This design was run with a modified .lib file in place of the original IHP SG13G2 PDK's. Gate delays, capacitances and power were changed (see the excerpt below), so these are not the results of the original IHP SG13G2. The PDK's .lef, .gds and wire RC files are unchanged.

## src/rtl/muldiv_sequencer_pkg.sv

```systemverilog
// Shared constants for the EX-stage multiply/divide unit: op codes,
// FSM state encodings and small op-decoding helpers.
package muldiv_sequencer_pkg;

    // Multiply/divide op codes as presented on the op input
    localparam logic [1:0] MD_MULT  = 2'b00;
    localparam logic [1:0] MD_MULTU = 2'b01;
    localparam logic [1:0] MD_DIV   = 2'b10;
    localparam logic [1:0] MD_DIVU  = 2'b11;

    // Sequencer states
    typedef enum logic [1:0] {
        MD_IDLE = 2'd0,
        MD_RUN  = 2'd1,
        MD_FIX  = 2'd2
    } md_state_e;

    // MULT and DIV (even codes) treat operands as two's complement
    function automatic logic op_is_signed(input logic [1:0] op);
        return ~op[0];
    endfunction

    // Upper code bit selects the divide family
    function automatic logic op_is_div(input logic [1:0] op);
        return op[1];
    endfunction

endpackage

```

## src/rtl/muldiv_sequencer_if.sv

```systemverilog
// Request/result bundle between the EX stage and the multiply/divide unit.
interface muldiv_sequencer_if #(
    parameter int WIDTH = 32
);
    logic             start;
    logic [1:0]       op;
    logic [WIDTH-1:0] rs_data;
    logic [WIDTH-1:0] rt_data;
    logic             mthi;
    logic             mtlo;
    logic             busy;
    logic             done;
    logic [WIDTH-1:0] hi;
    logic [WIDTH-1:0] lo;

    // Pipeline side: issues ops and HI/LO moves, watches busy/done and HI/LO
    modport master (
        output start, op, rs_data, rt_data, mthi, mtlo,
        input  busy, done, hi, lo
    );

    // Unit side
    modport slave (
        input  start, op, rs_data, rt_data, mthi, mtlo,
        output busy, done, hi, lo
    );
endinterface

```

## src/rtl/muldiv_step.sv

```systemverilog
// One iteration of the unsigned core: add-shift for multiply, restoring
// shift-subtract for divide. Purely combinational.
module muldiv_step #(
    parameter int WIDTH = 32
) (
    input  logic [2*WIDTH-1:0] acc_i,
    input  logic [WIDTH-1:0]   operand_i,
    input  logic               is_div_i,
    output logic [2*WIDTH-1:0] acc_o
);
    logic [WIDTH:0] sum;
    logic [WIDTH:0] rem_sh;
    logic [WIDTH:0] diff;

    // Multiply keeps the carry of the upper-half add in the shifted-in bit.
    // Divide: remainder shifted left with the next dividend bit; the top bit
    // of the WIDTH+1 difference is the borrow, which means "does not fit".
    always_comb begin
        sum    = {1'b0, acc_i[2*WIDTH-1:WIDTH]} + {1'b0, operand_i};
        rem_sh = acc_i[2*WIDTH-1:WIDTH-1];
        diff   = rem_sh - {1'b0, operand_i};
        acc_o  = acc_i;
        if (is_div_i) begin
            if (diff[WIDTH]) begin
                acc_o = {rem_sh[WIDTH-1:0], acc_i[WIDTH-2:0], 1'b0};
            end else begin
                acc_o = {diff[WIDTH-1:0], acc_i[WIDTH-2:0], 1'b1};
            end
        end else if (acc_i[0]) begin
            acc_o = {sum, acc_i[WIDTH-1:1]};
        end else begin
            acc_o = {1'b0, acc_i[2*WIDTH-1:1]};
        end
    end

endmodule

```

## src/rtl/muldiv_sequencer.sv

```systemverilog
// Iterative MULT/MULTU/DIV/DIVU unit and owner of the HI/LO registers.
// Signed ops run on magnitudes; signs are re-applied in the FIX cycle.
module muldiv_sequencer
    import muldiv_sequencer_pkg::*;
#(
    parameter int WIDTH = 32
) (
    input logic               clk,
    input logic               reset,
    muldiv_sequencer_if.slave bus
);
    localparam int            CW        = $clog2(WIDTH) + 1;
    localparam logic [CW-1:0] LAST_ITER = CW'(WIDTH - 1);

    md_state_e          state_q, state_d;
    logic [CW-1:0]      cnt_q, cnt_d;
    logic               busy_q, done_q;
    logic [WIDTH-1:0]   hi_q, hi_d;
    logic [WIDTH-1:0]   lo_q, lo_d;

    logic [2*WIDTH-1:0] acc_q;
    logic [2*WIDTH-1:0] acc_step;
    logic [WIDTH-1:0]   opnd_q;
    logic               is_div_q;
    logic               div_zero_q;
    logic               neg_lo_q;
    logic               neg_hi_q;

    logic               accept;
    logic               is_div_in;
    logic               rs_neg, rt_neg;
    logic [WIDTH-1:0]   rs_abs, rt_abs;
    logic [2*WIDTH-1:0] prod_fix;

    assign accept = (state_q == MD_IDLE) && bus.start;

    // Operand magnitudes and sign flags for an incoming op
    always_comb begin
        is_div_in = op_is_div(bus.op);
        rs_neg    = op_is_signed(bus.op) & bus.rs_data[WIDTH-1];
        rt_neg    = op_is_signed(bus.op) & bus.rt_data[WIDTH-1];
        rs_abs    = rs_neg ? (~bus.rs_data + 1'b1) : bus.rs_data;
        rt_abs    = rt_neg ? (~bus.rt_data + 1'b1) : bus.rt_data;
    end

    muldiv_step #(
        .WIDTH (WIDTH)
    ) u_step (
        .acc_i     (acc_q),
        .operand_i (opnd_q),
        .is_div_i  (is_div_q),
        .acc_o     (acc_step)
    );

    // Next-state and iteration counter
    always_comb begin
        state_d = state_q;
        cnt_d   = cnt_q;
        unique case (state_q)
            MD_IDLE: begin
                if (bus.start) begin
                    state_d = MD_RUN;
                    cnt_d   = '0;
                end
            end
            MD_RUN: begin
                cnt_d = cnt_q + 1'b1;
                if (cnt_q == LAST_ITER) begin
                    state_d = MD_FIX;
                end
            end
            MD_FIX:  state_d = MD_IDLE;
            default: state_d = MD_IDLE;
        endcase
    end

    // Control registers; busy mirrors the state after this edge, done marks FIX retiring
    always_ff @(posedge clk) begin
        if (reset) begin
            state_q <= MD_IDLE;
            cnt_q   <= '0;
            busy_q  <= 1'b0;
            done_q  <= 1'b0;
        end else begin
            state_q <= state_d;
            cnt_q   <= cnt_d;
            busy_q  <= (state_d != MD_IDLE);
            done_q  <= (state_q == MD_FIX);
        end
    end

    // Datapath: load magnitudes on accept, then one step per RUN cycle
    always_ff @(posedge clk) begin
        if (accept) begin
            acc_q      <= {{WIDTH{1'b0}}, (is_div_in ? rs_abs : rt_abs)};
            opnd_q     <= is_div_in ? rt_abs : rs_abs;
            is_div_q   <= is_div_in;
            div_zero_q <= (bus.rt_data == '0);
            neg_lo_q   <= rs_neg ^ rt_neg;
            neg_hi_q   <= is_div_in ? rs_neg : (rs_neg ^ rt_neg);
        end else if (state_q == MD_RUN) begin
            acc_q <= acc_step;
        end
    end

    // HI/LO next values: result in FIX, MTHI/MTLO only while idle.
    // A zero divisor leaves the raw all-ones quotient unsigned-corrected.
    always_comb begin
        hi_d     = hi_q;
        lo_d     = lo_q;
        prod_fix = neg_lo_q ? (~acc_q + 1'b1) : acc_q;
        if (state_q == MD_FIX) begin
            if (is_div_q) begin
                if (div_zero_q) begin
                    lo_d = '1;
                end else begin
                    lo_d = neg_lo_q ? (~acc_q[WIDTH-1:0] + 1'b1) : acc_q[WIDTH-1:0];
                end
                hi_d = neg_hi_q ? (~acc_q[2*WIDTH-1:WIDTH] + 1'b1) : acc_q[2*WIDTH-1:WIDTH];
            end else begin
                hi_d = prod_fix[2*WIDTH-1:WIDTH];
                lo_d = prod_fix[WIDTH-1:0];
            end
        end else if (state_q == MD_IDLE) begin
            if (bus.mthi) begin
                hi_d = bus.rs_data;
            end
            if (bus.mtlo) begin
                lo_d = bus.rs_data;
            end
        end
    end

    // Architectural HI/LO registers
    always_ff @(posedge clk) begin
        if (reset) begin
            hi_q <= '0;
            lo_q <= '0;
        end else begin
            hi_q <= hi_d;
            lo_q <= lo_d;
        end
    end

    assign bus.busy = busy_q;
    assign bus.done = done_q;
    assign bus.hi   = hi_q;
    assign bus.lo   = lo_q;

endmodule

```

## src/flat_wrapper.sv

```systemverilog
// flat-port wrapper written by rule: the top's interface ports become plain ports
module muldiv_sequencer_flat import muldiv_sequencer_pkg::*;
#(
    parameter int WIDTH = 32
)
  (clk, reset, bus_start, bus_op, bus_rs_data, bus_rt_data, bus_mthi, bus_mtlo, bus_busy, bus_done, bus_hi, bus_lo);
  muldiv_sequencer_if #(.WIDTH(WIDTH)) bus_i ();
  input logic clk;
  input logic reset;
  input wire logic [$bits(bus_i.start)-1:0] bus_start;
  input wire logic [$bits(bus_i.op)-1:0] bus_op;
  input wire logic [$bits(bus_i.rs_data)-1:0] bus_rs_data;
  input wire logic [$bits(bus_i.rt_data)-1:0] bus_rt_data;
  input wire logic [$bits(bus_i.mthi)-1:0] bus_mthi;
  input wire logic [$bits(bus_i.mtlo)-1:0] bus_mtlo;
  output wire logic [$bits(bus_i.busy)-1:0] bus_busy;
  output wire logic [$bits(bus_i.done)-1:0] bus_done;
  output wire logic [$bits(bus_i.hi)-1:0] bus_hi;
  output wire logic [$bits(bus_i.lo)-1:0] bus_lo;
  assign bus_i.start = bus_start;
  assign bus_i.op = bus_op;
  assign bus_i.rs_data = bus_rs_data;
  assign bus_i.rt_data = bus_rt_data;
  assign bus_i.mthi = bus_mthi;
  assign bus_i.mtlo = bus_mtlo;
  assign bus_busy = bus_i.busy;
  assign bus_done = bus_i.done;
  assign bus_hi = bus_i.hi;
  assign bus_lo = bus_i.lo;
  muldiv_sequencer #(.WIDTH(WIDTH)) u_core (.clk(clk), .reset(reset), .bus(bus_i));
endmodule
```

## config.mk

```make
export PLATFORM = ihp-sg13g2
export DESIGN_NAME = muldiv_sequencer_flat
export DESIGN_NICKNAME = d
export VERILOG_FILES = /design/src/rtl/muldiv_sequencer_pkg.sv /design/src/rtl/muldiv_sequencer_if.sv /design/src/rtl/muldiv_step.sv /design/src/rtl/muldiv_sequencer.sv /design/src/flat_wrapper.sv
export SDC_FILE = /design/constraint.sdc
export NUM_CORES = 1
export LEC_CHECK = 0
export BUFFER_PORTS_ARGS = -buffer_cell sg13g2_buf_2
export CORE_ASPECT_RATIO = 1.25
export CORE_MARGIN = 25
export CORE_UTILIZATION = 45
export CTS_CLUSTER_DIAMETER = 150
export DETAILED_ROUTE_END_ITERATION = 8
export LIB_FILES = /design/modified/sg13g2_stdcell_typ_1p20V_25C.lib
export PLACE_DENSITY_LB_ADDON = 0.15
export SETUP_SLACK_MARGIN = 0.5
export SYNTH_ARGS = -nofsm -noshare
export SYNTH_HDL_FRONTEND = slang
export SYNTH_SLANG_ARGS = --single-unit
```

## constraint.sdc

```tcl
create_clock -name clk -period 3.9 [get_ports clk]
set_clock_uncertainty 0.15 [all_clocks]
set_input_delay 0.195 -clock clk [delete_from_list [all_inputs] [get_ports clk]]
set_output_delay 0.195 -clock clk [all_outputs]
set_load 0.05 [all_outputs]
```

## ihp-sg13g2_excerpts/config.mk

```make
# Some lines of ihp-sg13g2/config.mk
# A value set with ?= is a default, which the design's own settings replace.
export DONT_USE_CELLS += \
sg13g2_lgcp_1 \
sg13g2_sighold \
sg13g2_slgcp_1 \
sg13g2_dfrbp_2
export CORE_MARGIN ?= 17.5
export PLACE_DENSITY ?= 0.65
export MIN_ROUTING_LAYER    ?= Metal2
export MAX_ROUTING_LAYER    ?= Metal5
```

## ihp-sg13g2_excerpts/tech.lef

```lef
# Some lines of ihp-sg13g2/lef/sg13g2_tech.lef
LAYER Metal1
  TYPE ROUTING ;
  DIRECTION HORIZONTAL ;
  PITCH 0.42 ;
  WIDTH 0.16 ;
END Metal1
LAYER Metal2
  TYPE ROUTING ;
  DIRECTION VERTICAL ;
  PITCH 0.48 ;
  WIDTH 0.20 ;
END Metal2
LAYER Metal3
  TYPE ROUTING ;
  DIRECTION HORIZONTAL ;
  PITCH 0.42 ;
  WIDTH 0.20 ;
END Metal3
LAYER Metal4
  TYPE ROUTING ;
  DIRECTION VERTICAL ;
  PITCH 0.48 ;
  WIDTH 0.20 ;
END Metal4
LAYER Metal5
  TYPE ROUTING ;
  DIRECTION HORIZONTAL ;
  PITCH 0.42 ;
  WIDTH 0.20 ;
END Metal5
# Some lines of ihp-sg13g2/lef/sg13g2_stdcell.lef
SITE CoreSite
  CLASS CORE ;
  SIZE 0.48 BY 3.78 ;
END CoreSite
```

## ihp-sg13g2_excerpts/setRC.tcl

```tcl
# Some lines of ihp-sg13g2/setRC.tcl
# kohm/um and pF/um, for estimates until the routed wires are extracted.
set_layer_rc -layer Metal2 -resistance 2.53519E-03 -capacitance 1.69121E-04
set_layer_rc -layer Metal3 -resistance 1.54329E-03 -capacitance 1.82832E-04
set_layer_rc -layer Metal4 -resistance 6.31424E-04 -capacitance 1.66454E-04
set_layer_rc -layer Metal5 -resistance 6.84051E-04 -capacitance 8.57431E-05
set_wire_rc -signal -resistance 2.07259E-03 -capacitance 1.73072E-04
set_wire_rc -clock -resistance 2.48603E-03 -capacitance 1.44812E-04
```

## ihp-sg13g2_excerpts/modified/cells.lib

```liberty
/* modified .lib (not the original values) */
/* An excerpt, not the whole library; the values are the modified ones that the flow read. It holds,
   for a selection of cell families, the type with the most total area after synthesis of the first
   run. It also covers part of the worst setup path after synthesis of the first run. Delay tables
   are given for some arcs of that path, cut to the rows and columns near its slews and loads. Where
   several tables fit an arc's edges, the slowest sets its delay; tables that set no delay on this
   path are left out. The other tables are samples, cut to their first index points. Other cells,
   attributes and tables are omitted. */
/* /design/modified/sg13g2_stdcell_typ_1p20V_25C.lib (modified) */
library (sg13g2_stdcell_typ_1p20V_25C) {
  delay_model : table_lookup;
  capacitive_load_unit (1,pf);
  leakage_power_unit : "1pW";
  time_unit : "1ns";
  voltage_unit : "1V";
  nom_voltage : 1.2;
  power_lut_template (POWER_7x7ds1) {
    variable_1 : input_transition_time;
    variable_2 : total_output_net_capacitance;
  }
  lu_table_template (TIMING_DELAY_7x7ds1) {
    variable_1 : input_net_transition;
    variable_2 : total_output_net_capacitance;
  }
  power_lut_template (passive_POWER_7x1ds1) {
    variable_1 : input_transition_time;
  }
  cell (sg13g2_a21oi_1) {
    area : 9.072;
    cell_leakage_power : 240.402;
    pin (Y) {
      direction : "output";
      function : "!((A1*A2)+B1)";
      max_capacitance : 0.3;
      timing () {
        related_pin : "A2";
        timing_sense : negative_unate;
        timing_type : combinational;
        cell_fall (TIMING_DELAY_7x7ds1) {
          index_1 ("0.0186, 0.0966, 0.174");
          index_2 ("0.001, 0.0234");
          values ( \
            "0.0550953, 0.174186", \
            "0.0913818, 0.221235", \
            "0.115234, 0.261983" \
          );
        }
      }
    }
    pin (A1) {
      direction : "input";
      capacitance : 0.00358656;
      rise_capacitance : 0.00355324;
      fall_capacitance : 0.00361988;
    }
    pin (A2) {
      direction : "input";
      capacitance : 0.00362889;
      rise_capacitance : 0.00368403;
      fall_capacitance : 0.00357376;
    }
    pin (B1) {
      direction : "input";
      capacitance : 0.00342517;
      rise_capacitance : 0.00350907;
      fall_capacitance : 0.00334127;
    }
  }
  cell (sg13g2_and2_1) {
    area : 9.072;
    cell_leakage_power : 319.255;
    pin (X) {
      direction : "output";
      function : "(A*B)";
      max_capacitance : 0.3;
    }
    pin (A) {
      direction : "input";
      capacitance : 0.00350873;
      rise_capacitance : 0.00351123;
      fall_capacitance : 0.00350622;
    }
    pin (B) {
      direction : "input";
      capacitance : 0.00349985;
      rise_capacitance : 0.00357351;
      fall_capacitance : 0.00342618;
    }
  }
  cell (sg13g2_and4_1) {
    area : 14.5152;
    pin (X) {
      direction : "output";
      function : "(A*B*C*D)";
      max_capacitance : 0.3;
      timing () {
        related_pin : "D";
        timing_sense : positive_unate;
        timing_type : combinational;
        cell_rise (TIMING_DELAY_7x7ds1) {
          index_1 ("0.0966, 0.174, 0.3294, 0.6408");
          index_2 ("0.001, 0.0234, 0.039");
          values ( \
            "0.2816, 0.421425, 0.497697", \
            "0.316087, 0.457669, 0.533922", \
            "0.369108, 0.515244, 0.592837", \
            "0.448305, 0.602579, 0.682142" \
          );
        }
      }
    }
    pin (A) {
      direction : "input";
      capacitance : 0.00327028;
      rise_capacitance : 0.00325183;
      fall_capacitance : 0.00328873;
    }
    pin (B) {
      direction : "input";
      capacitance : 0.00344419;
      rise_capacitance : 0.00349176;
      fall_capacitance : 0.00339661;
    }
    pin (C) {
      direction : "input";
      capacitance : 0.00343784;
      rise_capacitance : 0.00349826;
      fall_capacitance : 0.00337743;
    }
    pin (D) {
      direction : "input";
      capacitance : 0.00344883;
      rise_capacitance : 0.00352227;
      fall_capacitance : 0.00337537;
    }
  }
  cell (sg13g2_buf_1) {
    area : 7.2576;
    cell_leakage_power : 225.047;
    pin (X) {
      direction : "output";
      function : "A";
      max_capacitance : 0.3;
    }
    pin (A) {
      direction : "input";
      capacitance : 0.00244446;
      rise_capacitance : 0.00247615;
      fall_capacitance : 0.00241277;
    }
  }
  cell (sg13g2_buf_4) {
    area : 14.5152;
    pin (X) {
      direction : "output";
      function : "A";
      max_capacitance : 1.2;
      timing () {
        related_pin : "A";
        timing_sense : positive_unate;
        timing_type : combinational;
        cell_rise (TIMING_DELAY_7x7ds1) {
          index_1 ("0.0186, 0.0966");
          index_2 ("0.001, 0.0936");
          values ( \
            "0.0942474, 0.194808", \
            "0.149707, 0.251841" \
          );
        }
      }
    }
    pin (A) {
      direction : "input";
      capacitance : 0.00399832;
      rise_capacitance : 0.00416794;
      fall_capacitance : 0.00382872;
    }
  }
  cell (sg13g2_dfrbpq_1) {
    area : 48.9888;
    cell_leakage_power : 648.355;
    pin (Q) {
      direction : "output";
      function : "IQ";
      max_capacitance : 0.3;
      timing () {
        related_pin : "CLK";
        timing_sense : non_unate;
        timing_type : rising_edge;
        cell_fall (TIMING_DELAY_7x7ds1) {
          index_1 ("0.0186, 0.0966");
          index_2 ("0.001, 0.0234, 0.039");
          values ( \
            "0.177428, 0.240486, 0.280291", \
            "0.220678, 0.283881, 0.323843" \
          );
        }
      }
    }
    pin (CLK) {
      direction : "input";
      capacitance : 0.00271429;
      rise_capacitance : 0.00290996;
      fall_capacitance : 0.002486;
      internal_power () {
        rise_power (passive_POWER_7x1ds1) {
          index_1 ("0.0186, 0.0966, 0.174");
          values ( \
            "0.00706995, 0.00682272, 0.00683962" \
          );
        }
      }
    }
    pin (D) {
      direction : "input";
      capacitance : 0.00139123;
      rise_capacitance : 0.00138134;
      fall_capacitance : 0.00140113;
    }
    pin (RESET_B) {
      direction : "input";
      capacitance : 0.00498493;
      rise_capacitance : 0.00499466;
      fall_capacitance : 0.00497681;
    }
    ff (IQ,IQN) {
      clear : "RESET_B'";
      clocked_on : "CLK";
      next_state : "D";
    }
  }
  cell (sg13g2_inv_1) {
    area : 5.4432;
    cell_leakage_power : 148.688;
    pin (Y) {
      direction : "output";
      function : "!(A)";
      max_capacitance : 0.3;
      timing () {
        related_pin : "A";
        timing_sense : negative_unate;
        timing_type : combinational;
        cell_rise (TIMING_DELAY_7x7ds1) {
          index_1 ("0.0186, 0.0966");
          index_2 ("0.001, 0.0234");
          values ( \
            "0.0324922, 0.134137", \
            "0.0629368, 0.201259" \
          );
        }
      }
    }
    pin (A) {
      direction : "input";
      capacitance : 0.00338359;
      rise_capacitance : 0.00344466;
      fall_capacitance : 0.00332254;
    }
  }
  cell (sg13g2_mux2_1) {
    area : 18.144;
    cell_leakage_power : 517.312;
    pin (X) {
      direction : "output";
      function : "(!S*A0)+(S*A1)";
      max_capacitance : 0.3;
      timing () {
        related_pin : "A0";
        timing_sense : positive_unate;
        timing_type : combinational;
        cell_rise (TIMING_DELAY_7x7ds1) {
          index_1 ("0.0186, 0.0966, 0.174");
          index_2 ("0.001, 0.0234, 0.039");
          values ( \
            "0.0777625, 0.147273, 0.190965", \
            "0.112718, 0.182556, 0.226343", \
            "0.136505, 0.207222, 0.25115" \
          );
        }
      }
    }
    pin (A0) {
      direction : "input";
      capacitance : 0.00264152;
      rise_capacitance : 0.00268186;
      fall_capacitance : 0.00260118;
    }
    pin (A1) {
      direction : "input";
      capacitance : 0.00274038;
      rise_capacitance : 0.00278056;
      fall_capacitance : 0.0027002;
    }
    pin (S) {
      direction : "input";
      capacitance : 0.00479779;
      rise_capacitance : 0.00484176;
      fall_capacitance : 0.00475383;
    }
  }
  cell (sg13g2_nand2_1) {
    area : 7.2576;
    cell_leakage_power : 103.994;
    pin (Y) {
      direction : "output";
      function : "!(A*B)";
      max_capacitance : 0.3;
    }
    pin (A) {
      direction : "input";
      capacitance : 0.00378057;
      rise_capacitance : 0.00383521;
      fall_capacitance : 0.00372593;
    }
    pin (B) {
      direction : "input";
      capacitance : 0.00390134;
      rise_capacitance : 0.0040558;
      fall_capacitance : 0.00374686;
    }
  }
  cell (sg13g2_nand3_1) {
    area : 9.072;
    pin (Y) {
      direction : "output";
      function : "!(A*B*C)";
      max_capacitance : 0.3;
      timing () {
        related_pin : "B";
        timing_sense : negative_unate;
        timing_type : combinational;
        cell_fall (TIMING_DELAY_7x7ds1) {
          index_1 ("0.3294, 0.6408, 1.263");
          index_2 ("0.001, 0.0234");
          values ( \
            "0.180508, 0.465876", \
            "0.228853, 0.59749", \
            "0.298723, 0.793913" \
          );
        }
      }
    }
    pin (A) {
      direction : "input";
      capacitance : 0.0037725;
      rise_capacitance : 0.00381962;
      fall_capacitance : 0.00372538;
    }
    pin (B) {
      direction : "input";
      capacitance : 0.00394243;
      rise_capacitance : 0.00408053;
      fall_capacitance : 0.00380433;
    }
    pin (C) {
      direction : "input";
      capacitance : 0.00390271;
      rise_capacitance : 0.00406133;
      fall_capacitance : 0.0037441;
    }
  }
  cell (sg13g2_nor2_1) {
    area : 7.2576;
    cell_leakage_power : 109.459;
    pin (Y) {
      direction : "output";
      function : "!(A+B)";
      max_capacitance : 0.3;
    }
    pin (A) {
      direction : "input";
      capacitance : 0.00434817;
      rise_capacitance : 0.00430742;
      fall_capacitance : 0.00438893;
    }
    pin (B) {
      direction : "input";
      capacitance : 0.00417426;
      rise_capacitance : 0.00427966;
      fall_capacitance : 0.00406884;
    }
  }
  cell (sg13g2_nor4_2) {
    area : 21.7728;
    pin (Y) {
      direction : "output";
      function : "!(A+B+C+D)";
      max_capacitance : 0.6;
      timing () {
        related_pin : "B";
        timing_sense : negative_unate;
        timing_type : combinational;
        cell_rise (TIMING_DELAY_7x7ds1) {
          index_1 ("0.0186, 0.0966");
          index_2 ("0.001, 0.0468");
          values ( \
            "0.158539, 0.568001", \
            "0.19634, 0.607783" \
          );
        }
      }
    }
    pin (A) {
      direction : "input";
      capacitance : 0.0082352;
      rise_capacitance : 0.00814006;
      fall_capacitance : 0.00833032;
    }
    pin (B) {
      direction : "input";
      capacitance : 0.00817554;
      rise_capacitance : 0.00815073;
      fall_capacitance : 0.00820033;
    }
    pin (C) {
      direction : "input";
      capacitance : 0.00811105;
      rise_capacitance : 0.00815121;
      fall_capacitance : 0.00807088;
    }
    pin (D) {
      direction : "input";
      capacitance : 0.00791358;
      rise_capacitance : 0.00817771;
      fall_capacitance : 0.00764944;
    }
  }
  cell (sg13g2_o21ai_1) {
    area : 9.072;
    cell_leakage_power : 172.23;
    pin (Y) {
      direction : "output";
      function : "!((A1+A2)*B1)";
      max_capacitance : 0.3;
      timing () {
        related_pin : "A1";
        timing_sense : negative_unate;
        timing_type : combinational;
        cell_rise (TIMING_DELAY_7x7ds1) {
          index_1 ("0.0186, 0.0966");
          index_2 ("0.001, 0.0234");
          values ( \
            "0.0895676, 0.29966", \
            "0.127767, 0.343083" \
          );
        }
      }
      internal_power () {
        related_pin : "B1";
        rise_power (POWER_7x7ds1) {
          index_1 ("0.0186, 0.0966");
          index_2 ("0.001, 0.0234, 0.039");
          values ( \
            "0.00100116, 0.00130476, 0.00130026", \
            "0.000910496, 0.00116523, 0.00118827" \
          );
        }
      }
    }
    pin (A1) {
      direction : "input";
      capacitance : 0.00441673;
      rise_capacitance : 0.00453808;
      fall_capacitance : 0.00429539;
    }
    pin (A2) {
      direction : "input";
      capacitance : 0.00437619;
      rise_capacitance : 0.00462108;
      fall_capacitance : 0.00413129;
    }
    pin (B1) {
      direction : "input";
      capacitance : 0.00420462;
      rise_capacitance : 0.0043225;
      fall_capacitance : 0.00408673;
    }
  }
  cell (sg13g2_or2_1) {
    area : 9.072;
    cell_leakage_power : 258.514;
    pin (X) {
      direction : "output";
      function : "(A+B)";
      max_capacitance : 0.3;
    }
    pin (A) {
      direction : "input";
      capacitance : 0.00269094;
      rise_capacitance : 0.00268064;
      fall_capacitance : 0.00270123;
    }
    pin (B) {
      direction : "input";
      capacitance : 0.00250386;
      rise_capacitance : 0.00256037;
      fall_capacitance : 0.00244734;
    }
  }
  cell (sg13g2_or4_1) {
    area : 14.5152;
    pin (X) {
      direction : "output";
      function : "(A+B+C+D)";
      max_capacitance : 0.3;
      timing () {
        related_pin : "C";
        timing_sense : positive_unate;
        timing_type : combinational;
        cell_fall (TIMING_DELAY_7x7ds1) {
          index_1 ("0.174, 0.3294");
          index_2 ("0.001, 0.0234");
          values ( \
            "0.36889, 0.521358", \
            "0.427704, 0.58533" \
          );
        }
      }
    }
    pin (A) {
      direction : "input";
      capacitance : 0.00282076;
      rise_capacitance : 0.00283511;
      fall_capacitance : 0.0028064;
    }
    pin (B) {
      direction : "input";
      capacitance : 0.00272189;
      rise_capacitance : 0.00276015;
      fall_capacitance : 0.00268365;
    }
    pin (C) {
      direction : "input";
      capacitance : 0.00268619;
      rise_capacitance : 0.00274175;
      fall_capacitance : 0.00263063;
    }
    pin (D) {
      direction : "input";
      capacitance : 0.0025967;
      rise_capacitance : 0.00271036;
      fall_capacitance : 0.00248303;
    }
  }
  cell (sg13g2_tiehi) {
    area : 7.2576;
    cell_leakage_power : 98.7124;
    pin (L_HI) {
      direction : "output";
      function : "1";
    }
  }
  cell (sg13g2_xnor2_1) {
    area : 14.5152;
    cell_leakage_power : 231.773;
    pin (Y) {
      direction : "output";
      function : "!(A^B)";
      max_capacitance : 0.3;
      timing () {
        related_pin : "B";
        timing_sense : positive_unate;
        timing_type : combinational;
        when : "A";
        cell_rise (TIMING_DELAY_7x7ds1) {
          index_1 ("0.0186, 0.0966, 0.174, 0.3294");
          index_2 ("0.001, 0.0234");
          values ( \
            "0.117764, 0.23337", \
            "0.173573, 0.291785", \
            "0.210505, 0.330264", \
            "0.262671, 0.38675" \
          );
        }
      }
      internal_power () {
        related_pin : "B";
        rise_power (POWER_7x7ds1) {
          index_1 ("0.0186, 0.0966");
          index_2 ("0.001, 0.0234");
          values ( \
            "0.00437506, 0.00435688", \
            "0.00418961, 0.00427632" \
          );
        }
      }
    }
    pin (A) {
      direction : "input";
      capacitance : 0.00674615;
      rise_capacitance : 0.00678598;
      fall_capacitance : 0.00670632;
    }
    pin (B) {
      direction : "input";
      capacitance : 0.00610597;
      rise_capacitance : 0.00613153;
      fall_capacitance : 0.00608041;
    }
  }
}
```

The following results are with the modified .lib, not the original.
# After elaboration in Yosys (flattened, before gate mapping)
# Index checks and enable logic that the tools add are counted.
dict set report totals {
  word_cells 73
  ff_bits 174
  in_bits 71
  out_inout_bits 66
}
dict set report classes {
  n_mux 27
  reduce_logical 12
  bitwise_logic 9
  eq_ne 4
  addsub 8
}
# op count
set ops {}
lappend ops {{$mux 32} 17}
lappend ops {{$mux 64} 4}
lappend ops {{$add 32x1->32 const B} 4}
lappend ops {{$not 32->32} 4}
lappend ops {{$add 64x1->64 const B} 1}
lappend ops {{$not 64->64} 1}
lappend ops {{$add 32x32->33} 1}
lappend ops {{$sub 33x32->33} 1}
lappend ops {{$logic_not 32->1} 1}
lappend ops {{$pmux 6 s2} 1}
lappend ops {{$reduce_bool 2->1} 6}
lappend ops {{$add 6x1->6 const B} 1}
lappend ops {{$eq 6x5->1 const B} 1}
lappend ops {{$mux 6} 1}
lappend ops {{$reduce_and 2->1} 3}
lappend ops {{$mux 2} 2}
lappend ops {{$pmux 2 s2} 1}
lappend ops {{$and 1x1->1} 2}
lappend ops {{$eq 2x1->1 const B} 1}
lappend ops {{$eq 2x2->1 const B} 1}
lappend ops {{$logic_not 2->1} 1}
lappend ops {{$ne 2x2->1 const B} 1}
lappend ops {{$logic_and 1x1->1} 1}
lappend ops {{$mux 1} 1}
lappend ops {{2 further kinds} 2}

# Depth between registers and ports, before layout
# Gate-level depths: netlist of the first run.
dict set report depth {
  ltp_word 6
  ltp_mapped 18
  ltp_nobuf 12
}

# Cells and area by module
# From an unflattened synthesis of the first run, not the netlist that was laid out.
dict set report unflattened {
  hier_cells 2294
  hier_area_um2 29610.7
}
# module n_inst area_each_um2 seq_area_each_um2 cells_each
set modules_own_cells {}
lappend modules_own_cells {muldiv_sequencer 1 21397.1 8524.1 1503}
lappend modules_own_cells {muldiv_step 1 8213.6 0.0 791}

# Least setup slack after synthesis of the first run
# OpenSTA, ideal clock, no wires.
dict set report synth_path {
  kind {flip-flop to flip-flop}
  startpoint {register u_core.acc_q[33]}
  endpoint {register u_core.hi_q[31], in the netlist u_core.bus.hi[31]}
  synth_period_minus_slack_ns 4.206
  setup_slack_ns -0.306
  setup_time_ns 0.137
  t_required_ns 3.613
  path_stages_with_launch 16
  path_buffers 3
  arrival_ns 3.918
  cell_sequence {dfrbpq_1 > buf_8 > nor4_2 > and4_1 > buf_4 > nand4_1 > nor4_2 > nand3_1 > or4_1 > buf_4 > nor4_2 > nor2b_1 > a21oi_1 > nor2_1 > xnor2_1 > a21o_1}
}
dict set report synth_between {
  elab_chain_cells 5
  elab_cells_between_ends 8
  cone_classes {2 x add/sub; 4 x mux; 2 x bitwise}
}
# item line
set synth_lines {}
lappend synth_lines {{start, declared} muldiv_sequencer.sv:21} ;# logic [2*WIDTH-1:0] acc_q;
lappend synth_lines {{start signal, assigned} muldiv_sequencer.sv:95} ;# acc_q <= {{WIDTH{1'b0}}, (is_div_in ? rs_abs : rt_abs)};
lappend synth_lines {{start signal, assigned} muldiv_sequencer.sv:102} ;# acc_q <= acc_step;
lappend synth_lines {{$not 64->64 / $not 32->32 (equally long branches)} {muldiv_sequencer.sv:111, muldiv_sequencer.sv:119}}
lappend synth_lines {{$add 64x1->64 / $add 32x1->32 (equally long branches)} {muldiv_sequencer.sv:111, muldiv_sequencer.sv:119}}
lappend synth_lines {{$mux 64 / $mux 32 (equally long branches)} {muldiv_sequencer.sv:111, muldiv_sequencer.sv:119}}
lappend synth_lines {{$mux 32 *} muldiv_sequencer.sv:113} ;# if (is_div_q) begin
lappend synth_lines {{$mux 32 *} muldiv_sequencer.sv:112} ;# if (state_q == MD_FIX) begin
lappend synth_lines {{end signal, assigned} muldiv_sequencer.sv:140} ;# hi_q <= hi_d;
lappend synth_lines {{end, declared} muldiv_sequencer.sv:18} ;# logic [WIDTH-1:0] hi_q, hi_d;
# Mark *: on every way between the ends. The rest lies on a longest branch, timed or not.
# A chain may end at the register's enable or synchronous reset.

# Worst setup path after layout of the first run
dict set report layout_path {
  startpoint {register u_core.acc_q[1]}
  endpoint {register u_core.hi_q[1], in the netlist u_core.bus.hi[1]}
}
dict set report layout_between {
  elab_chain_cells 5
}
# item line
set layout_lines {}
lappend layout_lines {{$not 64->64} muldiv_sequencer.sv:111} ;# prod_fix = neg_lo_q ? (~acc_q + 1'b1) : acc_q;
lappend layout_lines {{$add 64x1->64} muldiv_sequencer.sv:111}
lappend layout_lines {{$mux 64} muldiv_sequencer.sv:111}
lappend layout_lines {{$mux 32} muldiv_sequencer.sv:113}
lappend layout_lines {{$mux 32} muldiv_sequencer.sv:112}
# No other way between the ends.

# Cells and area after synthesis of the first run, for the excerpt's cell types
# lib_cell count total_area_um2
set synth_cell_usage {}
lappend synth_cell_usage {dfrbpq_1 174 8524.1}
lappend synth_cell_usage {xnor2_1 160 2322.4}
lappend synth_cell_usage {o21ai_1 245 2222.6}
lappend synth_cell_usage {a21oi_1 192 1741.8}
lappend synth_cell_usage {buf_1 230 1669.2}
lappend synth_cell_usage {nand2_1 230 1669.2}
lappend synth_cell_usage {nor2_1 186 1349.9}
lappend synth_cell_usage {mux2_1 56 1016.1}
lappend synth_cell_usage {nand3_1 57 517.1}
lappend synth_cell_usage {inv_1 70 381.0}
lappend synth_cell_usage {or2_1 37 335.7}
lappend synth_cell_usage {and2_1 35 317.5}
lappend synth_cell_usage {buf_4 18 261.3}
lappend synth_cell_usage {nor4_2 12 261.3}
lappend synth_cell_usage {or4_1 10 145.2}
lappend synth_cell_usage {and4_1 7 101.6}
lappend synth_cell_usage {tiehi 1 7.3}
lappend synth_cell_usage {{other types (21)} 559 6217.3}
lappend synth_cell_usage {total 2279 29060.6}

# Cell delays on the worst setup path before layout of the first run
# OpenSTA, ideal clock, no wires.
dict set report synth_path_start {
  kind {flip-flop to flip-flop}
  launch_clock_arrival_ns 0.0000
}
# lib_cell arc edge_in_out in_slew_ns fanout load_pF cell_delay_ns
set synth_path_arcs {}
lappend synth_path_arcs {dfrbpq_1 {CLK -> Q} {rise -> fall} 0.0000 1 0.0091 0.1899}
lappend synth_path_arcs {buf_8 {A -> X} {fall -> fall} 0.0434 10 0.0522 0.1236}
lappend synth_path_arcs {nor4_2 {B -> Y} {fall -> rise} 0.0473 3 0.0140 0.2884}
lappend synth_path_arcs {and4_1 {D -> X} {rise -> rise} 0.2690 1 0.0042 0.3689}
lappend synth_path_arcs {buf_4 {A -> X} {rise -> rise} 0.0780 4 0.0168 0.1539}
lappend synth_path_arcs {nand4_1 {C -> Y} {rise -> fall} 0.0485 3 0.0188 0.3505}
lappend synth_path_arcs {nor4_2 {D -> Y} {fall -> rise} 0.3950 3 0.0150 0.3568}
lappend synth_path_arcs {nand3_1 {B -> Y} {rise -> fall} 0.3409 4 0.0179 0.4002}
lappend synth_path_arcs {or4_1 {C -> X} {fall -> fall} 0.3091 1 0.0038 0.4398}
lappend synth_path_arcs {buf_4 {A -> X} {fall -> fall} 0.0852 5 0.0276 0.1504}
lappend synth_path_arcs {nor4_2 {C -> Y} {fall -> rise} 0.0501 2 0.0079 0.2126}
lappend synth_path_arcs {nor2b_1 {B_N -> Y} {rise -> rise} 0.2009 2 0.0083 0.2612}
lappend synth_path_arcs {a21oi_1 {A2 -> Y} {rise -> fall} 0.1396 1 0.0041 0.1237}
lappend synth_path_arcs {nor2_1 {B -> Y} {fall -> rise} 0.0977 1 0.0061 0.1367}
lappend synth_path_arcs {xnor2_1 {B -> Y} {rise -> rise} 0.1224 1 0.0034 0.1986}
lappend synth_path_arcs {a21o_1 {A2 -> X} {rise -> rise} 0.1299 1 0.0014 0.1633}
dict set report synth_path_end {
  arrival_ns 3.9185
  t_required_ns 3.6127
  setup_slack_ns -0.3058
}

The following results are with the modified .lib, not the original.
==> results.cfg, run 1 <==
[place]
placed_area_um2 = 31860
routabilityCongestion = 0.5073
numPortBuffers = 136
dp_hpwl_um = 63290

[setup_path]
crit_path_end = u_core.bus.hi[1]
cp.required_ns = 4.02
timing_worst_setup_path_type = reg2reg
r2r-end = u_core.bus.hi[1]
ff2ff_path_depth = 17
cp-startpoint = u_core.acc_q[1]
r2r-start = u_core.acc_q[1]
cp_max_fo = 3
startpoint_type = flop
setup.worst_path.end_class = flop
cp.arrival_ns = 4.21
r2r_slack_ns = -0.19

[timing]
rsz0062_at_grt = true
drv_slew = 0
final-hold-violation-count = 0
setup_slack_ns = -0.1907
setup_viol = 26
layout_min_cycle_time_ns = 4.091
post-route-period-util_pct = 104.9
slew_headroom_pct = 59.60
max_freq_mhz = 244.5
finalSetupTns_ns = -2.050
tightest_slew_ns = 1.013
drv_fanout = 1

[global_routing]
grt.total_usage_pct = 11.04
antenna_found_initial = 0
grt_max_degree = 17
grt_overflow = 0
grt_pass1_wl_um = 119100
grt_pass1_vias = 16647

[pwr]
ir_worst_vdd_mv = 6.732
power.leakage_nw = 3233
p_seq_share_pct = 23.4
p_int_w = 0.005025
switching_power_w = 0.003937
power_density_nw_per_um2 = 247.1
sw_frac_of_total_pct = 43.91
pwr-share-comb_pct = 50.6
clkPwrFrac_pct = 26.0

[clock_tree]
cts_buffers = 49
clk_pin_slew_ns = 0.03
cts_tree = built
cts_buffer_depth = 3
htreeDepth = 5
cts_sinks = 174
clk_latency_ns = 0.43
cts_root_buffer = buf_16

[synthesis]
synth_warnings = 1
synth_compound_area_share_pct = 20.76
synth_comb_area_leader = simple AND/OR/NAND/NOR gates
synthDistinctLibCells = 38
synth_flop_cell = dfrbpq_1
syn_inst = 2279
yosys.area_share.simple_pct = 25.79
avgSynthCellArea_um2 = 12.75
ys_seq_area_share_pct = 29.33
muxShareOfSynthArea_pct = 3.496
ys_ff_latch = 174
synth_area_um2 = 29060
synth_xor_area_share_pct = 10.59

[route]
drt_iter0_drc = 1221
vias_per_cell = 6.261
drt_pass1_iterations = 5
wl_per_cell_um = 28.61
postRouteAntennaNets = 0
drc = 0
vias = 17644
totalWireLength_um = 80610

[outcome]
violations = max-fanout violations, negative setup slack
outcome = complete, but fails checks

[final_layout]
antenna_cells = 0
post_route_cells_drive_above_1_share_pct = 14.73
area_growth_pct = 24.85
finalNetCount = 2877
layout_common_cells = buf_1, o21ai_1, nand2_1, buf_2, a21oi_1
nFillCells = 3602
final_common_cell = buf_1
design_area_um2 = 36290

[die]
dieArea_um2 = 92660
n_tap_cell = 0
ios = 137
dieHeight_um = 334.1
start_util_pct = 45.86
num_rows = 74
die_w_um = 277.3
core-area_um2 = 63370

[hold_path]
hp-class = in2reg

[job]
max_cap_violations = 0
[power groups by stage]
stage                     logic [W]  registers (W)  clock network, W
final                       0.00453        0.00210           0.00234
after global routing        0.00493        0.00213           0.00242
after CTS                   0.00411        0.00209           0.00234
after detailed placement    0.00374        0.00210                 0
after global placement      0.00369        0.00209                 0
after floorplan             0.00297        0.00193                 0
[routing by layer]
layer   GRT usage (%)  vias to the layer above  wire length [um]
Metal1              -                     8774                 -
Metal2          28.12                     8163             41950
Metal3          16.67                      697             33450
Metal4         0.5429                       10              5129
Metal5        0.01115                        -                79
[repair_timing]
item                                    in CTS  in global routing
pin swaps                                   68                111
gates resized for setup                     65                 79
hold buffers                                28                  0
endpoints found under the setup margin      71                 92
cloned                                       0                  0
hold endpoints to repair                    51                  0
setup buffers                               51                 49
[worst max-delay path: stages (launching register included)]
cell	delay (ns)
dfrbpq_1	0.20
or4_1	0.41
nor4_2	0.23
nand4_1	0.25
buf_4	0.17
nor4_2	0.18
buf_2	0.20
nand4_1	0.22
or3_1	0.39
nor4_2	0.28
buf_1	0.18
buf_2	0.11
nor2b_2	0.08
buf_8	0.14
o21ai_1	0.16
xnor2_1	0.23
nand2_1	0.22
a21oi_2	0.12
[layout make-up]
type                            count  area [um^2]  share of cell area, %
Tie cell                          174         1263                  3.480
Inverter                           71        390.1                  1.075
Clock buffer                       63         2350                  6.475
Multi-Input combinational cell   1732        18130                  49.96
Timing Repair Buffer              604         5621                  15.49
Sequential cell                   174         8535                  23.52
[logic make-up (layout without fill, tap and decap cells)]
group	after synthesis	count (layout)
buffers and inverters	372	738
multiplexers	56	56
AO/OA/AOI/OAI	612	612
flip-flops	174	174
XOR/XNOR	212	212
AND/OR/NAND/NOR	852	852
other	1	174
[registers in the layout, indices dropped and copies added, names as in the netlist, 2 cells and up]
signal	flops
u_core.bus.lo	32
u_core.opnd_q	32
u_core.acc_q	64
u_core.state_q	2
u_core.bus.hi	32
u_core.cnt_q	6
[Yosys cell counts, drive strengths merged (32+ instances only)]
cell type / count / area share, %
or2: 37 / 1.2
dfrbpq: 174 / 29
nor4: 50 / 2.3
nor2: 188 / 4.7
nand2b: 65 / 2.0
inv: 71 / 1.3
a21oi: 203 / 6.5
nand2: 233 / 5.9
xor2: 52 / 2.6
o21ai: 245 / 7.6
nor3: 58 / 1.8
nor2b: 47 / 1.5
buf: 301 / 8.7
a22oi: 114 / 4.3
xnor2: 160 / 8.0
nand4: 32 / 1.2
and2: 35 / 1.1
mux2: 56 / 3.5
nand3: 57 / 1.8
[worst min path at each step]
stage | from | end | cells after the start
finish | bus_rs_data[14] | u_core.bus.hi[14] | 3
CTS | bus_op[0] | u_core.neg_lo_q | 3
global route | bus_op[0] | u_core.neg_lo_q | 3
detailed placement | u_core.neg_hi_q | u_core.neg_hi_q | 1
global placement | u_core.acc_q[7] | u_core.acc_q[7] | 2
floorplan | u_core.acc_q[7] | u_core.acc_q[7] | 2
[per-stage QoR]
step           total power, W  instances  hold WS, ns  setup WS, ns  utilization (%)
2_1_floorplan        0.004898       2452       0.2097       -0.2436                -
3_3_place_gp         0.005782       2627       0.2255      -0.09623            50.27
3_5_place_dp         0.005842       2627       0.2418       -0.2048            50.27
4_1_cts              0.008539       2769      0.01809      -0.07964            55.96
5_1_grt              0.009480       2818      0.05132       -0.4314            57.26
6_report             0.008966       2818      0.08485       -0.1907            57.26
Power figures use the tool's default switching activity.
==> run 2: changes to the inputs <==
CORE_ASPECT_RATIO = unset   (was 1.25)
PLACE_DENSITY = 0.71   (was unset)
PLACE_DENSITY_LB_ADDON = unset   (was 0.15)
The following results are with the modified .lib, not the original.
==> run 2 against run 1 <==
Against the previous run:
- the flow still finishes with violations (max-fanout violations, negative setup slack)
- critical path depth up 5
- combinational power up 2%
- power down 5.5%
- highest routed layer unchanged
- critical endpoint is now u_core.bus.lo[27]
- worst hold slack worse by 0.029 ns
- non-clock buffer count up 20
- largest power group unchanged
- maximum frequency down 2.1%
- final cell count up 0.71%
- final area down 0.68%
- sequential share of layout area up 0.25 points
- count of clock-buffer cells in the layout unchanged
==> results.cfg, run 2 (same netlist as run 1, synthesis figures left out) <==
[die]
ios = 137
dieArea_um2 = 92500
num_rows = 66
dieHeight_um = 304.1
die_w_um = 304.1
core-area_um2 = 63230
start_util_pct = 45.97
n_tap_cell = 0

[pwr]
ir_worst_vdd_mv = 5.049
switching_power_w = 0.003884
power_density_nw_per_um2 = 235.1
pwr-share-comb_pct = 54.7
sw_frac_of_total_pct = 45.83
clkPwrFrac_pct = 20.3
power.leakage_nw = 3252
p_int_w = 0.004586
p_seq_share_pct = 24.9
power_w = 0.008473

[setup_path]
cp_top_family = simple AND/OR/NAND/NOR gates
setup.worst_path.end_class = flop
startpoint_type = flop
timing_worst_setup_path_type = reg2reg
critPathMaxStageDelay_ns = 0.43
cp.required_ns = 4.13
cp.arrival_ns = 4.41
crit_path_cell_trace = or4_1 -> nor4_2 -> nand4_1 -> buf_2 -> nor4_2 -> nand4_1 -> buf_1 -> buf_1 -> buf_1 -> buf_1 -> buf_1 -> buf_1 -> buf_1 -> buf_1 -> buf_1 -> buf_2 -> buf_8 -> buf_2 -> o21ai_1 -> xnor2_1 -> o21ai_1 -> a21oi_1
cp_max_fo = 2
crit_top_cell = buf_1
crit_slowest_cell = or4_1
cp.buffers_inverters = 13

[timing]
tightest_slew_ns = 0.9204
final-hold-violation-count = 0
slew_headroom_pct = 63.29
post-route-period-util_pct = 107.1
finalSetupTns_ns = -6.243
drv_fanout = 1
drv_slew = 0
setup_viol = 35
setup_slack_ns = -0.2784
max_freq_mhz = 239.3
layout_min_cycle_time_ns = 4.178
rsz0062_at_grt = true

[final_layout]
instances_no_fill = 2838
finalNetCount = 2897
fin_util_pct = 57.00
layout_common_cells = buf_1, o21ai_1, nand2_1, buf_2, nor2_1
post_route_cells_drive_above_1_share_pct = 15.72
final_common_cell = buf_1
largest-register = u_core.acc_q
area_growth_pct = 24.00
antenna_cells = 0
largest_register_ffs = 64

[global_routing]
grt.total_usage_pct = 11.16
grt_pass1_wl_um = 122100
grt_overflow = 0
grt_pass1_vias = 17196
metal2_usage_pct = 27.64
metal4_usage_pct = 1.426
metal3_usage_pct = 16.80
antenna_found_initial = 0
grt_max_degree = 17
globalRoute.busiestLayer = Metal2

[route]
vias = 18121
vias_per_cell = 6.385
drt_iter0_drc = 1668
wl_per_cell_um = 28.89
drt_pass1_iterations = 5
totalWireLength_um = 82000
drc = 0
postRouteAntennaNets = 0

[clock_tree]
cts_buffers = 49
cts_sinks = 174
clk_latency_ns = 0.55
htreeDepth = 5
clk_pin_slew_ns = 0.04
cts_root_buffer = buf_8
cts_buffer_depth = 3
cts_tree = built

[hold_path]
hp-class = in2reg

[place]
numPortBuffers = 136
routabilityCongestion = 0.5416
place_inst = 2601
dp_hpwl_um = 64050

[outcome]
violations = max-fanout violations, negative setup slack
outcome = complete, but fails checks

[job]
max_cap_violations = 0
## run 2: cell types whose count changed in the layout (fill, tap and decap cells not counted), moves of 4 or more
| cell | before | now |
|---|---|---|
| buf_2 | 203 | 196 |
| dfrbpq_1 | 168 | 150 |
| buf_1 | 346 | 358 |
| dlygate4sd3_1 | 28 | 39 |
| buf_8 | 31 | 61 |
| nor2b_1 | 39 | 35 |
| a21oi_2 | 24 | 29 |
| nor2b_2 | 8 | 12 |
| dfrbpq_2 | 6 | 24 |
| a21oi_1 | 179 | 174 |
| buf_16 | 51 | 22 |
## run 2: timing repair
| item | CTS | global route |
|---|---|---|
| endpoints found under the setup margin | 75 | 94 |
| pin swaps | 98 | 97 |
| hold buffers | 39 | 0 |
| resized for setup | 119 | 78 |
| cloned | 0 | 0 |
| setup buffers | 82 | 53 |
| endpoints found under the hold margin | 72 | 0 |
## run 2: worst min-delay path: cells and delay by family
family	cells	cell delay (ns)
xor gates and xnor gates	1	0.22
AOI/OAI and AO/OA	1	0.21
buffers and inverters	1	0.09
## run 2: per-stage QoR
stage | hold slack (ns) | cell area, um^2 | setup slack (ns)
floorplan | 0.2097 | 30630 | -0.2436
global placement | 0.2316 | 31590 | -0.1274
detailed placement | 0.2435 | 31590 | -0.2079
CTS | 0.01501 | 35100 | -0.06741
global route | 0.02885 | 36040 | -0.4893
finish | 0.05537 | 36040 | -0.2784
## run 2: worst paths after layout
| check | startpoint | to | slack (ns) | cells past startpoint |
|---|---|---|---|---|
| worst max-delay path | u_core.acc_q[1] | u_core.bus.lo[27] | -0.28 | 22 |
| worst min-delay path | bus_rt_data[21] | u_core.opnd_q[21] | 0.06 | 3 |
| worst max register to register | u_core.acc_q[1] | u_core.bus.lo[27] | -0.28 | 22 |
| worst min register to register | u_core.acc_q[7] | u_core.acc_q[7] | 0.25 | 2 |
## run 2: layer usage
layer,up-vias,wire length [um]
Metal1,8797,-
Metal2,8355,40800
Metal3,957,34030
Metal4,12,7112
Metal5,-,60
## run 2: power by group through the flow
stage	combinational (W)	sequential [W]	clock [W]
after floorplan	0.00297	0.00193	0
after global placement	0.00361	0.00211	0
after detailed placement	0.00370	0.00211	0
after CTS	0.00419	0.00210	0.00172
after global routing	0.00498	0.00215	0.00181
final	0.00464	0.00211	0.00172
## run 2: area by class of cell
cell class,instances,area [um^2]
Clock buffer,63,1631
Fill cell,3517,27190
Inverter,71,391.9
Multi-Input combinational cell,1732,18210
Sequential cell,174,8568
Tie cell,174,1263
Timing Repair Buffer,624,5978
==> run 3: changes to the inputs <==
CORE_MARGIN = 18   (was 25)
The following results are with the modified .lib, not the original.
==> run 3 against run 2 <==
Against the previous run:
- the run still ends with max-fanout violations, negative setup slack unresolved
- sequential power about the same
- maximum frequency is 8.3% lower
- largest cell class unchanged
- count of clock-buffer cells in the layout stayed put
- final cell count increased by 0.74%
==> results.cfg, run 3 (same netlist as run 1, synthesis figures left out) <==
[outcome]
outcome = complete, but fails checks
violations = max-fanout violations, negative setup slack

[job]
max_cap_violations = 0

[final_layout]
regArea_um2 = 8562
area_growth_pct = 26.54
multi_input_area_um2 = 18200
largest_register_ffs = 64
largest-register = u_core.acc_q
layout_common_cells = buf_1, o21ai_1, nand2_1, buf_2, nor2_1
post_route_cells_drive_above_1_share_pct = 17.14
antenna_cells = 0
final_common_cell = buf_1
nFillCells = 3353
finalNetCount = 2918

[setup_path]
ff2ff_path_depth = 24
cp_max_fo = 3
cp.required_ns = 4.13
timing_worst_setup_path_type = reg2reg
r2r_slack_ns = -0.66
r2r-start = u_core.acc_q[1]
startpoint_type = flop
r2r-end = u_core.bus.lo[27]
setup.worst_path.end_class = flop
cp.arrival_ns = 4.79

[route]
vias = 18696
dr_wl_metal3_um = 34550
vias_per_cell = 6.539
drc = 0
wl_metal4_um = 10180
routed.top_layer = Metal5
postRouteAntennaNets = 0
wl_per_cell_um = 29.50
totalWireLength_um = 84330
drt_iter0_drc = 1713
drt_pass1_iterations = 7
wl_metal2_um = 39400

[place]
numPortBuffers = 136
routabilityCongestion = 0.5517
dp_hpwl_um = 62660

[global_routing]
grt_overflow = 0
grt_pass1_vias = 17141
grt_max_degree = 17
grt_pass1_wl_um = 122000
grt.total_usage_pct = 12.33
antenna_found_initial = 0

[timing]
post-route-period-util_pct = 116.9
drv_fanout = 1
slew_headroom_pct = 58.83
setup_slack_ns = -0.6587
max_freq_mhz = 219.4
rsz0062_at_grt = true
layout_min_cycle_time_ns = 4.559
finalSetupTns_ns = -16.95
final-hold-violation-count = 0
tightest_slew_ns = 1.032
setup_viol = 40
drv_slew = 0

[die]
dieArea_um2 = 84180
die_w_um = 290.1
core-area_um2 = 63230
start_util_pct = 45.97
num_rows = 66
n_tap_cell = 0
dieHeight_um = 290.1
ios = 137

[pwr]
power_density_nw_per_um2 = 240.5
ir_worst_vdd_mv = 4.127
power.leakage_nw = 3264
power_w = 0.008846

[clock_tree]
cts_tree = built
cts_buffers = 49
cts_buffer_depth = 3
htreeDepth = 5
clk_latency_ns = 0.55
cts_root_buffer = buf_8
clk_pin_slew_ns = 0.04
cts_sinks = 174

[hold_path]
hp-class = in2reg
min_from = bus_rt_data[22]
hold-path-endpoint = u_core.opnd_q[22]
min_path_cells = 4
-- run 3: cell type report --
class	instances	share of cell area (%)
flip-flops and latches	174	23.28
inverters	71	1.066
multi-input cells	1732	49.49
repair buffers	645	18.29
tie cells	174	3.434
clock buffers	63	4.435
-- run 3: stage by stage --
step / utilization, % / instance area (um^2) / hold WS, ns / worst slack, ns / cells
after CTS: 55.99 / 35400 / 0.00004702 / -0.1467 / 2795
after global placement: 49.94 / 31580 / 0.2290 / -0.2020 / 2596
final: 58.17 / 36780 / 0.04191 / -0.6587 / 2859
after detailed placement: 49.94 / 31580 / 0.2372 / -0.2594 / 2596
after floorplan: - / 30630 / 0.2097 / -0.2436 / 2452
after global routing: 58.17 / 36780 / 0.02410 / -0.9170 / 2859
-- run 3: per-layer routing --
| metal | GRT usage [%] | up-vias |
|---|---|---|
| Metal2 | 30.04 | 8515 |
| Metal3 | 18.66 | 1300 |
| Metal4 | 2.019 | 31 |
| Metal5 | 0 | - |
| Metal1 | - | 8850 |
-- run 3: worst max path at each step --
stage,from,cells past startpoint,end,slack [ns]
CTS,u_core.acc_q[0],23,u_core.bus.lo[27],-0.15
detailed placement,u_core.acc_q[1],13,u_core.bus.hi[7],-0.26
global placement,u_core.acc_q[1],13,u_core.bus.hi[7],-0.20
global route,u_core.acc_q[2],24,u_core.bus.lo[27],-0.92
floorplan,u_core.acc_q[0],16,u_core.bus.hi[3],-0.24
finish,u_core.acc_q[1],24,u_core.bus.lo[27],-0.66
-- run 3: what timing repair did --
| item | in CTS | in global routing |
|---|---|---|
| setup endpoints to repair | 76 | 100 |
| hold buffers | 37 | 0 |
| resized for setup | 130 | 130 |
| hold endpoints to repair | 72 | 0 |
| pin swaps | 124 | 116 |
| setup buffers | 99 | 64 |
-- run 3: where the power goes --
| group | total (W) | internal (W) | switching, W |
|---|---|---|---|
| Clock | 0.00172 | 0.00107 | 0.000641 |
| Sequential | 0.00213 | 0.00181 | 0.000322 |
| Combinational | 0.00500 | 0.00195 | 0.00305 |
| Total | 0.00885 | 0.00483 | 0.00401 |
-- run 3: critical path: stages (launching register included) --
cell and delay (ns):
dfrbpq_1 0.21, or4_1 0.48, nor4_2 0.29, buf_1 0.20, nand4_1 0.20, buf_2 0.20, nor4_2 0.26, nand4_1 0.35
buf_1 0.21, buf_2 0.12, buf_1 0.09, buf_1 0.10, buf_1 0.09, buf_1 0.10, buf_1 0.11, buf_1 0.09
buf_1 0.09, buf_1 0.09, buf_1 0.09, buf_2 0.11, buf_8 0.11, o21ai_1 0.15, xnor2_1 0.22, o21ai_1 0.15
a21oi_1 0.14
